<file path="src/rtl/if_id_stage_if.sv">
// Fetch-to-decode bundle: PC/instruction in, redirect/stall controls, next-PC and IF/ID register out.
// Optional fetch/bubble counters are present only when IF_STATS_EN is defined.
interface if_id_stage_if #(
    parameter int WIDTH       = 32,
    parameter int INSTR_WIDTH = 32
);
    logic [WIDTH-1:0]       PcIn;
    logic [INSTR_WIDTH-1:0] Instr;
    logic                   stall;
    logic                   branch_taken;
    logic [WIDTH-1:0]       branch_target;
    logic                   jump;
    logic [WIDTH-1:0]       jump_target;
    logic [WIDTH-1:0]       PcNext;
    logic [WIDTH-1:0]       IfIdPc;
    logic [INSTR_WIDTH-1:0] IfIdInstr;
    logic                   IfIdValid;
`ifdef IF_STATS_EN
    logic [31:0]            fetch_count;
    logic [31:0]            bubble_count;

    modport master (
        output PcIn, Instr, stall, branch_taken, branch_target, jump, jump_target,
        input  PcNext, IfIdPc, IfIdInstr, IfIdValid, fetch_count, bubble_count
    );
    modport slave (
        input  PcIn, Instr, stall, branch_taken, branch_target, jump, jump_target,
        output PcNext, IfIdPc, IfIdInstr, IfIdValid, fetch_count, bubble_count
    );
`else
    modport master (
        output PcIn, Instr, stall, branch_taken, branch_target, jump, jump_target,
        input  PcNext, IfIdPc, IfIdInstr, IfIdValid
    );
    modport slave (
        input  PcIn, Instr, stall, branch_taken, branch_target, jump, jump_target,
        output PcNext, IfIdPc, IfIdInstr, IfIdValid
    );
`endif
endinterface

</file>
<file path="src/rtl/if_id_stage.sv">
// Purpose: next-PC select plus IF/ID pipeline register with stall hold and redirect bubbles (IF_STATS_EN adds counters).
// Latency: PcNext combinational; instruction at cycle N appears on IfId* after edge N+1.
// Backpressure: stall holds PC and IF/ID contents; a jump/branch redirect overrides stall and injects FLUSH_SLOTS bubbles.
module if_id_stage #(
    parameter int WIDTH       = 32,
    parameter int INSTR_WIDTH = 32,
    parameter int FLUSH_SLOTS = 1
) (
    input logic          clk,
    input logic          rst,
    if_id_stage_if.slave bus
);
    typedef enum logic {RUN, SQUASH} state_t;

    localparam logic [1:0] RELOAD = 2'(FLUSH_SLOTS - 1);
    localparam bit         MULTI  = (FLUSH_SLOTS > 1);

    state_t                 state_q, state_d;
    logic [1:0]             cnt_q, cnt_d;
    logic [WIDTH-1:0]       pc_q, pc_d;
    logic [INSTR_WIDTH-1:0] instr_q, instr_d;
    logic                   vld_q, vld_d;
    logic                   redirect;
    logic                   load_bubble;
    logic                   load_fetch;
    logic [WIDTH-1:0]       pc_inc;

    assign redirect = bus.jump | bus.branch_taken;
    assign pc_inc   = bus.PcIn + WIDTH'(1);

    always_comb begin
        if (bus.jump)
            bus.PcNext = bus.jump_target;
        else if (bus.branch_taken)
            bus.PcNext = bus.branch_target;
        else if (bus.stall)
            bus.PcNext = bus.PcIn;
        else
            bus.PcNext = pc_inc;
    end

    always_comb begin
        state_d     = state_q;
        cnt_d       = cnt_q;
        load_bubble = 1'b0;
        load_fetch  = 1'b0;
        case (state_q)
            RUN: begin
                if (redirect) begin
                    load_bubble = 1'b1;
                    if (MULTI) begin
                        cnt_d   = RELOAD;
                        state_d = SQUASH;
                    end
                end else if (!bus.stall) begin
                    load_fetch = 1'b1;
                end
            end
            SQUASH: begin
                if (redirect) begin
                    load_bubble = 1'b1;
                    if (MULTI)
                        cnt_d = RELOAD;
                    else
                        state_d = RUN;
                end else if (!bus.stall) begin
                    // cnt counts bubbles still owed; the one loaded at cnt==1 is the last
                    load_bubble = 1'b1;
                    cnt_d       = cnt_q - 2'd1;
                    if (cnt_q == 2'd1)
                        state_d = RUN;
                end
            end
            default: state_d = RUN;
        endcase
    end

    always_comb begin
        pc_d    = pc_q;
        instr_d = instr_q;
        vld_d   = vld_q;
        if (load_bubble) begin
            pc_d    = '0;
            instr_d = '0;
            vld_d   = 1'b0;
        end else if (load_fetch) begin
            pc_d    = pc_inc;
            instr_d = bus.Instr;
            vld_d   = 1'b1;
        end
    end

    always_ff @(posedge clk or posedge rst) begin
        if (rst) begin
            state_q <= RUN;
            cnt_q   <= 2'd0;
            pc_q    <= '0;
            instr_q <= '0;
            vld_q   <= 1'b0;
        end else begin
            state_q <= state_d;
            cnt_q   <= cnt_d;
            pc_q    <= pc_d;
            instr_q <= instr_d;
            vld_q   <= vld_d;
        end
    end

    assign bus.IfIdPc    = pc_q;
    assign bus.IfIdInstr = instr_q;
    assign bus.IfIdValid = vld_q;

`ifdef IF_STATS_EN
    logic [31:0] fetch_q, bubble_q;

    always_ff @(posedge clk or posedge rst) begin
        if (rst) begin
            fetch_q  <= 32'd0;
            bubble_q <= 32'd0;
        end else begin
            if (load_fetch && fetch_q != 32'hFFFF_FFFF)
                fetch_q <= fetch_q + 32'd1;
            if (load_bubble && bubble_q != 32'hFFFF_FFFF)
                bubble_q <= bubble_q + 32'd1;
        end
    end

    assign bus.fetch_count  = fetch_q;
    assign bus.bubble_count = bubble_q;
`endif
endmodule

</file>
<file path="src/flat_wrapper.sv">
// flat-port wrapper written by rule: the top's interface ports become plain ports
module if_id_stage_flat 
#(
    parameter int WIDTH       = 32,
    parameter int INSTR_WIDTH = 32,
    parameter int FLUSH_SLOTS = 1
)
  (clk, rst, bus_PcIn, bus_Instr, bus_stall, bus_branch_taken, bus_branch_target, bus_jump, bus_jump_target, bus_PcNext, bus_IfIdPc, bus_IfIdInstr, bus_IfIdValid);
  if_id_stage_if #(.WIDTH(WIDTH), .INSTR_WIDTH(INSTR_WIDTH)) bus_i ();
  input logic clk;
  input logic rst;
  input wire logic [$bits(bus_i.PcIn)-1:0] bus_PcIn;
  input wire logic [$bits(bus_i.Instr)-1:0] bus_Instr;
  input wire logic [$bits(bus_i.stall)-1:0] bus_stall;
  input wire logic [$bits(bus_i.branch_taken)-1:0] bus_branch_taken;
  input wire logic [$bits(bus_i.branch_target)-1:0] bus_branch_target;
  input wire logic [$bits(bus_i.jump)-1:0] bus_jump;
  input wire logic [$bits(bus_i.jump_target)-1:0] bus_jump_target;
  output wire logic [$bits(bus_i.PcNext)-1:0] bus_PcNext;
  output wire logic [$bits(bus_i.IfIdPc)-1:0] bus_IfIdPc;
  output wire logic [$bits(bus_i.IfIdInstr)-1:0] bus_IfIdInstr;
  output wire logic [$bits(bus_i.IfIdValid)-1:0] bus_IfIdValid;
  assign bus_i.PcIn = bus_PcIn;
  assign bus_i.Instr = bus_Instr;
  assign bus_i.stall = bus_stall;
  assign bus_i.branch_taken = bus_branch_taken;
  assign bus_i.branch_target = bus_branch_target;
  assign bus_i.jump = bus_jump;
  assign bus_i.jump_target = bus_jump_target;
  assign bus_PcNext = bus_i.PcNext;
  assign bus_IfIdPc = bus_i.IfIdPc;
  assign bus_IfIdInstr = bus_i.IfIdInstr;
  assign bus_IfIdValid = bus_i.IfIdValid;
  if_id_stage #(.WIDTH(WIDTH), .INSTR_WIDTH(INSTR_WIDTH), .FLUSH_SLOTS(FLUSH_SLOTS)) u_core (.clk(clk), .rst(rst), .bus(bus_i));
endmodule
</file>
<file path="config.mk">
export PLATFORM = asap7
export DESIGN_NAME = if_id_stage_flat
export DESIGN_NICKNAME = d
export VERILOG_FILES = /design/src/rtl/if_id_stage_if.sv /design/src/rtl/if_id_stage.sv /design/src/flat_wrapper.sv
export SDC_FILE = /design/constraint.sdc
export NUM_CORES = 1
export LEC_CHECK = 0
export BUFFER_PORTS_ARGS = -buffer_cell BUFx3_ASAP7_75t_R
export CORE_AREA = 1 1 13 13.2
export CORNER = TC
export CTS_CLUSTER_SIZE = 25
export DETAILED_ROUTE_END_ITERATION = 6
export DIE_AREA = 0 0 14 14.2
export PLACE_DENSITY_LB_ADDON = 0.05
export RECOVER_POWER = 25
export SKIP_LAST_GASP = 1
export SLEW_MARGIN = 40
export SYNTH_ARGS = -nofsm -noshare
export SYNTH_HDL_FRONTEND = slang
export SYNTH_SLANG_ARGS = --single-unit
export TNS_END_PERCENT = 20
</file>
<file path="constraint.sdc">
# times in ps, capacitances in fF
create_clock -name clk -period 300 [get_ports clk]
set_input_delay 15 -clock clk [delete_from_list [all_inputs] [get_ports clk]]
set_output_delay 15 -clock clk [all_outputs]
set_load 10 [all_outputs]
</file>
# Yosys cells after proc, flatten, opt, wreduce, memory -nomap -nowiden
# Cells that the tools add are included.
dict set report word_totals {
  ff_bits 68
  in_bits 133
  out_inout_bits 97
}
dict set report classes {
  addsub 2
  eq_ne 1
  mux 19
  n_bitwise 4
  reduce_logical 2
}
# op n
set ops {}
lappend ops {{32-bit 2-to-1 mux} 7}
lappend ops {{32-bit by 1-bit adder with 32-bit output, second input constant} 1}
lappend ops {{1-bit 2-to-1 mux} 11}
lappend ops {{1-bit NOT} 3}
lappend ops {{3-bit AND reduction} 1}
lappend ops {{2-bit by 1-bit equality test with 1-bit output, second input constant} 1}
lappend ops {{1-bit case mux with 2 select lines} 1}
lappend ops {{2-bit nonzero test} 1}
lappend ops {{2-bit by 1-bit subtractor with 2-bit output, second input constant} 1}
lappend ops {{1-bit bitwise OR} 1}

# Logic depth before layout (Yosys ltp)
# Gate-level depths: netlist of the first run.
dict set report depth {
  word_depth 5
  ltp_mapped 7
}

# Worst setup path after synthesis of the first run
# OpenSTA, ideal clock, no wires.
dict set report synth_timing {
  path_kind {input-to-output}
  start {input port bus_PcIn[5]}
  end {output port bus_PcNext[26]}
  arrival_ps 250.0
  required_time_ps 285.0
  path_slack_ps 35.0
  path_stages 6
  n_path_buf 1
  cell_sequence {BUFx6f -> AND5x2 -> AND5x2 -> AND5x1 -> XOR2x1 -> AO222x2}
}
dict set report synth_via {
  elab_chain_cells 4
}
# item line_no
set synth_rtl {}
lappend synth_rtl {{start, declared} flat_wrapper.sv:12} ;# input wire logic [$bits(bus_i.PcIn)-1:0] bus_PcIn;
lappend synth_rtl {{32-bit by 1-bit adder with 32-bit output} if_id_stage.sv:29} ;# assign pc_inc = bus.PcIn + WIDTH'(1);
lappend synth_rtl {{32-bit 2-to-1 mux} if_id_stage.sv:36} ;# else if (bus.stall)
lappend synth_rtl {{32-bit 2-to-1 mux} if_id_stage.sv:34} ;# else if (bus.branch_taken)
lappend synth_rtl {{32-bit 2-to-1 mux} if_id_stage.sv:32} ;# if (bus.jump)
lappend synth_rtl {{end, declared} flat_wrapper.sv:19} ;# output wire logic [$bits(bus_i.PcNext)-1:0] bus_PcNext;
# Every way passes these cells.

# Worst setup path in the final report of the first run
dict set report layout_timing {
  start {input port bus_PcIn[13]}
  end {output port bus_PcNext[26]}
}
# Same word-level chain as after synthesis.

==> run_results.csv, run 1 <==
group,metric,value,unit
layout,antennaDiodeCount,0,
synth,synthTopCellsByCount,"INVx1 (79), DFFASRHQNx1 (68), AO32x1 (59), AND3x1 (33), BUFx2 (32)",
die,rows,44,
synth,synthDominantCellAreaShare,36.6,%
global_routing,grt_overflow,0,
die,initial_utilization,49.7,%
setup_path,cpPeakStageDelay,55,ps
synth,yosysUniqueCellTypes,39,
synth,synth_top_flop_cell,"DFFASRHQNx1",
power_and_ir_drop,p_leak,0.0855,µW
place,place_area,94.7,µm²
place,gp_congestion,0.634,
setup_path,reg2reg_from,"u_core.state_q",
drt,first_pass_iters,4,
clock_tree,cts-resized-gates,0,
drt,dr.first_iter.drc_count,262,
synth,async_reset_ff_share,100,%
layout,syn_to_final_growth,50.0,%
timing,max_freq,3430,MHz
power_and_ir_drop,p_per_area,6170,mW/mm²
die,die_x,14,µm
setup_path,crit_path_max_fanout,8,
drt,final_antenna_net_count,0,
clock_tree,cts_sinks,68,
drt,top_layer,"M5",
timing,fin_skew,4.55,ps
synth,synth_seq_cells,68,
clock_tree,cts_root_buf,"BUFx4",
global_routing,grt_pass1_wl,3410,µm
synth,synth_top_area_cell,"DFFASRHQNx1",
clock_tree,clock_latency,66,ps
setup_path,required,285,ps
synth,synthMostInstantiatedCell,"INVx1",
drt,m4_length,279,µm
global_routing,grt_max_degree,72,
setup_path,endpoint,"bus_PcNext[26]",
drt,via_per_inst,7.02,
die,ios,230,
outcome,outcome,"complete, no violations",
synth,ys_seq_area_share,36.6,%
layout,nFillCells,692,
drt,vias,7073,
clock_tree,cts_buffers,9,
drt,post_drt_wl_per_cell,2.21,µm
setup_path,crit_start,"bus_PcIn[13]",
drt,drc_errors,0,
setup_path,startpoint_type,"input port",
synth,synth_cells,501,
clock_tree,postCtsSetupBuffers,0,
timing,rsz0062_at_grt,"no",
die,die-area,199,µm²
clock_tree,cts.clk_slew.worst_paths,26,ps
timing,maxSlewViolCount,0,
timing,max_slew_margin,7.46,%
job,max_cap_violations,0,
clock_tree,cts_hold_buffers,126,
drt,dr_wl_m3,1090,µm
global_routing,grt_pass1_vias,6773,
clock_tree,cts_htree_levels,3,
layout,layout.nets,1048,
setup_path,critPathSlowestCell,"AND5x2",
setup_path,setup.worst_path.class,"in2out",
die,fp.dieH,14.2,µm
die,coreArea,142,µm²
drt,m2Wirelength,707,µm
clock_tree,tritoncts,"done",
layout,final_area,106,µm²
setup_path,rr_worst_depth,4,
timing,worstMarginPinSlew,296,ps
setup_path,crit_top_cell,"BUFx3",
setup_path,rr_endpoint,"u_core.bus.IfIdInstr[29]",
timing,fin_crit_sh,97.1,%
setup_path,regToRegSetupSlack,65,ps
clock_tree,clockBufferDepth,2,
timing,hold_viol_final,0,
setup_path,endpoint_kind,"primary output",
layout,final_layout_size_suffix_gt1_share,55.0,%
power_and_ir_drop,ir_worst_vdd,2.19,mV
synth,synth.cell_area,70.5,µm²
timing,fin_setup_tns,0,ps
worst_hold_path,min-delay-path-class,"in2reg",
timing,setup_viol,0,
place,portBuffers,229,
synth,avgSynthCellArea,0.141,µm²
synth,ys.warnings.count,1,
place,hpwl,1620,µm
timing,timing.final.crit_period,291,ps
setup_path,worst_ep_arrival_time,276,ps
setup_path,crit_path_cell_trace,"BUFx3, AND4x1, AND5x2, AND5x1, XOR2x1, AO222x2, BUFx3",
global_routing,grt.total_usage,13.6,%
synth,netlist_top_cells_area,"DFFASRHQNx1 (37%), AO32x1 (9.8%), INVx1 (4.9%), XOR2x2 (4.8%), XNOR2x2 (4.3%)",
drt,drt_wl_total,2220,µm
[cell type report]
type,instances,area [µm²],area share [%]
Clock buffer,9,0.919,0.869
Clock inverter,7,0.948,0.897
Inverter,79,3.46,3.27
Multi-Input combinational cell,312,37.7,35.6
Sequential cell,68,25.8,24.4
Tap cell,88,2.57,2.43
Tie cell,68,2.97,2.81
Timing Repair Buffer,377,31.4,29.7
[registers in the layout, summed over array words and instances (netlist names)]
signal,flops
u_core.state_q,1
u_core.bus.IfIdPc,32
u_core.bus.IfIdInstr,32
u_core.cnt_q,2
u_core.bus.IfIdValid,1
[power breakdown]
group	leakage [µW]	internal (µW)	switching, µW	total [µW]
sequential	0.0100	170	2.68	172
clock	0.00199	69.1	120	189
combinational	0.0735	124	166	290
total	0.0855	363	289	652
[stage by stage]
| stage | cells | total power (µW) | setup slack [ps] | utilization [%] | hold WS (ps) |
|---|---|---|---|---|---|
| final | 1008 | 652 | 8.81 | 74.6 | 6.79 |
| after CTS | 1007 | 652 | 13.2 | 74.6 | 0.293 |
| after detailed placement | 865 | 441 | 14.0 | 66.8 | 37.3 |
| after floorplan | 568 | 351 | 35.0 | - | 21.6 |
| after global placement | 865 | 439 | 15.9 | 66.8 | 36.9 |
| after global routing | 1008 | 671 | 7.18 | 74.6 | 2.94 |
[critical path: cells and delay by family]
family | cells | cell delay [ps]
and+or+nand+nor | 3 | 148
buffers and inverters | 2 | 50
AOI/OAI and AO/OA | 1 | 43
xor gates and xnor gates | 1 | 14
[metal layers]
layer	up-vias	track usage [%]
M4	164	5.27
M3	641	27.5
M5	0	5.54
M2	3706	28.4
M1	2562	-
M6	0	0
M7	-	0
[logic make-up (layout without fill, tap and decap cells)]
logic type | after synthesis | in the layout | share of synthesized area [%]
compound gates | 131 | 131 | 23.0
buf+inv | 120 | 472 | 9.91
flops | 68 | 68 | 36.6
other cells | 1 | 68 | 0.0621
simple gates | 127 | 127 | 17.9
xor+xnor | 54 | 54 | 12.6
[worst min-delay path by stage]
stage	start	endpoint	slack [ps]	cells after the start
2_1_floorplan	bus_Instr[10]	u_core.bus.IfIdInstr[10]	22	1
3_3_place_gp	bus_Instr[24]	u_core.bus.IfIdInstr[24]	37	2
3_5_place_dp	bus_Instr[24]	u_core.bus.IfIdInstr[24]	37	2
4_1_cts	bus_PcIn[21]	u_core.bus.IfIdPc[21]	0.3	4
5_1_grt	bus_PcIn[18]	u_core.bus.IfIdPc[18]	3	4
6_report	bus_PcIn[18]	u_core.bus.IfIdPc[18]	7	4
[cells in the final DEF (no fill, tap or decap), types with 19 or more instances in the layout]
| cell type | synthesis | layout |
|---|---|---|
| NAND2x1 | 20 | 20 |
| AND2x2 | 21 | 21 |
| AND3x1 | 33 | 33 |
| DFFASRHQNx1 | 68 | 68 |
| AO32x1 | 59 | 59 |
| XNOR2x2 | 19 | 19 |
| TIEHIx1 | 1 | 68 |
| INVx1 | 79 | 79 |
| BUFx2 | 32 | 129 |
| BUFx3 | 2 | 243 |
| XOR2x2 | 21 | 21 |
Note: power is estimated with default switching activity, not from simulation.
==> run 2, diff against run 1 <==
PLACE_DENSITY = 0.81   (was unset)
PLACE_DENSITY_LB_ADDON = unset   (was 0.05)
==> run 2 against run 1 <==
- die area unchanged
- core utilization shrank 1.2 points
- largest power group unchanged
- worst setup slack better by 2.2 ps
- highest routed layer unchanged
- critical path type unchanged
==> run_results.csv, run 2 (synthesized netlist as in run 1, its figures left out) <==
group,metric,value,unit
setup_path,rr_worst_depth,4,
die,fp.dieH,14.2,µm
power_and_ir_drop,p_per_area,6210,mW/mm²
drt,via_per_inst,7.13,
drt,post_drt_wl_per_cell,2.21,µm
clock_tree,cts_buffers,9,
layout,seqCellArea,25.8,µm²
layout,multiInputGateArea,37.7,µm²
layout,most-common-layout-cells,"BUFx3 (238), BUFx2 (116), INVx1 (79), DFFASRHQNx1 (68), TIEHIx1 (68)",
clock_tree,clock_latency,63,ps
worst_hold_path,holdCritStartpoint,"bus_PcIn[30]",
worst_hold_path,worstHoldPathCells,4,
setup_path,rr_endpoint,"u_core.bus.IfIdInstr[30]",
layout,syn_to_final_growth,47.6,%
clock_tree,cts_sinks,68,
timing,worstMarginPinSlew,215,ps
setup_path,setup.worst_path.class,"in2out",
drt,dr.first_iter.drc_count,216,
setup_path,reg2reg_from,"u_core.state_q",
die,die-area,199,µm²
drt,first_pass_iters,4,
place,place_area,94.2,µm²
setup_path,crit_path_max_fanout,7,
clock_tree,tritoncts,"done",
global_routing,grt_overflow,0,
global_routing,grt_pass1_vias,6643,
setup_path,startpoint_type,"input port",
drt,drt_wl_total,2180,µm
layout,final_layout_size_suffix_gt1_share,54.1,%
setup_path,crit_path_cell_trace,"BUFx3, AND5x2, AND5x2, AND5x1, XOR2x1, AO222x2, BUFx3",
timing,setup_viol,0,
outcome,outcome,"complete, no violations",
place,portBuffers,229,
timing,hold_viol_final,0,
worst_hold_path,holdPathEnd,"u_core.bus.IfIdPc[30]",
drt,final_antenna_net_count,0,
drt,drc_errors,0,
place,gp_congestion,0.594,
setup_path,cpPeakStageDelay,52,ps
die,die_x,14,µm
timing,fin_crit_sh,96.3,%
global_routing,grt_max_degree,72,
die,coreArea,142,µm²
layout,nFillCells,716,
setup_path,endpoint_kind,"primary output",
die,rows,44,
timing,fin_skew,3.82,ps
layout,fin_cells,988,
timing,rsz0062_at_grt,"no",
global_routing,grt.total_usage,12.9,%
power_and_ir_drop,p_leak,0.0827,µW
worst_hold_path,min-delay-path-class,"in2reg",
setup_path,regToRegSetupSlack,54,ps
clock_tree,clockBufferDepth,2,
setup_path,worst_ep_arrival_time,274,ps
timing,timing.final.crit_period,289,ps
layout,antennaDiodeCount,0,
place,dp_cells,860,
power_and_ir_drop,ir_worst_vdd,2.49,mV
clock_tree,cts_root_buf,"BUFx4",
layout,final_common_cell,"BUFx3",
place,hpwl,1630,µm
clock_tree,cts.clk_slew.worst_paths,22,ps
timing,fin_setup_tns,0,ps
layout,final_area,104,µm²
layout,layout.nets,1028,
die,initial_utilization,49.7,%
drt,vias,7048,
timing,max_slew_margin,32.9,%
timing,maxSlewViolCount,0,
setup_path,required,285,ps
global_routing,grt_pass1_wl,3260,µm
setup_path,critPathSlowestCell,"AND5x2",
die,ios,230,
clock_tree,cts_htree_levels,3,
job,max_cap_violations,0,
timing,max_freq,3460,MHz
-- run 2: cell types whose count changed in the layout (fill, tap and decap cells not counted) --
cell / change
INVx3: +1
INVx6: -2
AND4x2: +1
BUFx8: +1
BUFx2: -13
INVx5: -2
BUFx3: -5
AND4x1: -1
CKINVDCx6p67: -1
BUFx10: +1
-- run 2: cell type report --
class | count | area share (%)
Clock buffer | 13 | 1.39
Inverter | 79 | 3.32
Multi-Input combinational cell | 312 | 36.2
Tap cell | 88 | 2.47
Clock inverter | 3 | 0.224
Timing Repair Buffer | 357 | 28.7
Sequential cell | 68 | 24.8
Tie cell | 68 | 2.86
-- run 2: worst max path at each step --
stage / startpoint / slack [ps] / end / cells past startpoint
after floorplan: bus_PcIn[5] / 35 / bus_PcNext[26] / 6
final: bus_PcIn[6] / 11 / bus_PcNext[26] / 7
after global placement: bus_PcIn[6] / 14 / bus_PcNext[26] / 7
after CTS: bus_PcIn[17] / 7 / bus_PcNext[27] / 8
after detailed placement: bus_PcIn[6] / 14 / bus_PcNext[26] / 7
after global routing: bus_PcIn[6] / 6 / bus_PcNext[26] / 7
-- run 2: power breakdown --
part / total [µW] / switching [µW] / leakage [µW] / internal (µW)
combinational: 288 / 165 / 0.0707 / 122
sequential: 173 / 2.71 / 0.0100 / 170
clock: 185 / 96.1 / 0.00201 / 89.4
-- run 2: repair_timing --
action                                  in CTS  in global routing
setup buffers                                0                  0
hold buffers                                94                 18
endpoints found under the setup margin       0                  1
endpoints found under the hold margin       74                 18
gates resized for setup                      0                  1
-- run 2: critical path, delay by kind of cell --
| family | cells | cell delay (ps) |
|---|---|---|
| buf+inv | 2 | 49 |
| compound gates | 1 | 42 |
| xor+xnor | 1 | 13 |
| simple gates | 3 | 150 |
-- run 2: routing by layer --
metal / up-vias / track usage [%] / routed length (µm)
M7: - / 0 / 0
M6: 0 / 0 / 0
M5: 0 / 6.11 / 172
M4: 187 / 3.99 / 251
M3: 633 / 27.1 / 1100
M2: 3698 / 26.1 / 661
M1: 2530 / - / -
-- run 2: stage by stage --
stage | hold slack [ps] | util (%) | total power, µW | setup WS (ps)
floorplan | 21.6 | - | 351 | 35.0
global placement | 36.9 | 66.5 | 437 | 13.8
detailed placement | 37.3 | 66.5 | 439 | 13.5
CTS | 0.0977 | 72.5 | 640 | 6.67
global route | -0.401 | 73.4 | 664 | 6.42
finish | 2.25 | 73.4 | 646 | 11.1
==> run 3, diff against run 2 <==
CORE_AREA = 1 1 12.9 13.1   (was 1 1 13 13.2)
CTS_BUF_LIST = BUFx8_ASAP7_75t_R   (was unset)
DIE_AREA = 0 0 13.9 14.1   (was 0 0 14 14.2)
PLACE_DENSITY = 0.83   (was 0.81)
==> run 3 against run 2 <==
- via count fell by 3.1%
- largest cell class unchanged
- register-to-register slack improved by 21 ps
- clock skew fell by 1.6 ps
- power rose by 4.0%
- maximum frequency rose by 0.37%
- final area fell by 2.4%
- sequential power barely moved
- critical path depth did not move
==> run_results.csv, run 3 (synthesized netlist as in run 1, its figures left out) <==
group,metric,value,unit
timing,worstMarginPinSlew,204,ps
timing,max_freq,3470,MHz
timing,hold_viol_final,0,
layout,seqCellArea,25.8,µm²
global_routing,gr-usage-m4,4.84,%
drt,final_antenna_net_count,0,
place,hpwl,1610,µm
setup_path,setup.worst_path.class,"in2out",
timing,setup_viol,0,
power_and_ir_drop,p_per_area,6610,mW/mm²
clock_tree,cts_htree_levels,3,
power_and_ir_drop,p_leak,0.0804,µW
drt,drc_errors,0,
layout,antennaDiodeCount,0,
global_routing,grt.total_usage,13.3,%
clock_tree,cts_buffers,9,
timing,maxSlewViolCount,0,
setup_path,critPathSlowestCell,"AND5x2",
die,rows,44,
clock_tree,cts_sinks,68,
layout,most-common-layout-cells,"BUFx3 (241), INVx1 (80), BUFx2 (74), DFFASRHQNx1 (68), TIEHIx1 (68)",
setup_path,startpoint_type,"input port",
setup_path,cpPeakStageDelay,52,ps
global_routing,grt_pass1_vias,6666,
setup_path,endpoint_kind,"primary output",
place,portBuffers,229,
drt,drt_wl_total,2140,µm
clock_tree,cts_root_buf,"BUFx8",
setup_path,crit_path_max_fanout,7,
global_routing,gr-usage-m2,27.3,%
global_routing,grt_max_degree,72,
layout,final_common_cell,"BUFx3",
drt,via_per_inst,7.20,
die,fp.dieH,14.1,µm
worst_hold_path,min-delay-path-class,"in2reg",
timing,fin_crit_sh,96.0,%
place,gp_congestion,0.602,
layout,layout.nets,989,
timing,timing.final.crit_period,288,ps
drt,vias,6830,
die,die_x,13.9,µm
global_routing,grt_overflow,0,
die,die-area,196,µm²
timing,fin_skew,2.19,ps
setup_path,path_buf_inv,2,
timing,whs,8.78,ps
clock_tree,clockBufferDepth,2,
setup_path,crit_top_cell,"BUFx3",
clock_tree,tritoncts,"done",
job,max_cap_violations,0,
die,ios,230,
drt,first_pass_iters,4,
global_routing,grt_pass1_wl,3300,µm
timing,fin_setup_tns,0,ps
global_routing,use_m3,26.3,%
setup_path,crit_path_cell_trace,"BUFx3, AND4x2, AND5x2, AND5x1, XOR2x1, AO222x2, BUFx3",
clock_tree,clock_latency,53,ps
setup_path,worst_ep_arrival_time,273,ps
drt,dr.first_iter.drc_count,135,
power_and_ir_drop,ir_worst_vdd,2.52,mV
clock_tree,cts.clk_slew.worst_paths,15,ps
layout,syn_to_final_growth,44.0,%
outcome,outcome,"complete, no violations",
timing,rsz0062_at_grt,"no",
die,coreArea,140,µm²
timing,max_slew_margin,36.1,%
setup_path,required,285,ps
global_routing,grt-busiest-layer,"M2",
die,initial_utilization,50.2,%
layout,nFillCells,711,
layout,multiInputGateArea,37.7,µm²
drt,post_drt_wl_per_cell,2.25,µm
setup_path,cpLargestDelayFamily,"simple AND/OR/NAND/NOR gates",
layout,final_layout_size_suffix_gt1_share,51.7,%
[run 3: routing by layer]
metal / routed length [µm] / part of all wire, % / vias up
M7: 0 / 0 / -
M6: 0 / 0 / 0
M5: 173 / 8.1 / 2
M4: 292 / 14 / 170
M3: 1010 / 47 / 620
M2: 657 / 31 / 3592
M1: - / - / 2446
[run 3: metrics by stage]
| stage | cell area, µm² | util, % | std cells | total power, µW | setup slack [ps] |
|---|---|---|---|---|---|
| global route | 102 | 72.3 | 948 | 690 | 9.19 |
| finish | 102 | 72.3 | 948 | 671 | 12.1 |
| CTS | 102 | 72.3 | 948 | 672 | 14.2 |
| floorplan | 73.4 | - | 568 | 351 | 35.0 |
| detailed placement | 94.3 | 67.1 | 861 | 439 | 14.2 |
| global placement | 94.3 | 67.1 | 861 | 437 | 16.7 |
[run 3: area by class of cell]
cell class,count,share of cell area [%]
well taps,88,2.53
multi-input cells,312,37.1
flip-flops and latches,68,25.4
tie cells,68,2.93
inverters,79,3.40
clock buffers,10,1.72
repair buffers,318,26.6
clock inverters,5,0.345
[run 3: worst paths after layout]
| path | start | to | slack [ps] | cells after the start |
|---|---|---|---|---|
| worst max-delay path | bus_PcIn[11] | bus_PcNext[26] | 12 | 7 |
| worst min-delay path | bus_PcIn[20] | u_core.bus.IfIdPc[20] | 9 | 3 |
| worst max register to register | u_core.state_q | u_core.bus.IfIdPc[7] | 75 | 3 |
| worst min register to register | u_core.bus.IfIdPc[0] | u_core.bus.IfIdPc[0] | 58 | 1 |
| max in group asynchronous | rst | u_core.bus.IfIdPc[8] | 87 | 5 |
| min in group asynchronous | rst | u_core.bus.IfIdInstr[31] | 44 | 4 |
[run 3: power by group]
part | internal, µW | total, µW | leakage [µW] | switching [µW]
Combinational | 116 | 279 | 0.0676 | 163
Sequential | 171 | 174 | 0.0100 | 2.67
Clock | 119 | 219 | 0.00275 | 100
Total | 406 | 671 | 0.0804 | 265
[run 3: tightest hold or removal path, cell delays in order]
cell and delay [ps]:
BUFx3 16, XOR2x2 26, AO32x1 18
[run 3: repair_timing]
action	4_1_cts	5_1_grt
hold endpoints to repair	61	0
hold buffers	72	0
gates resized for setup	0	0
setup buffers	0	0
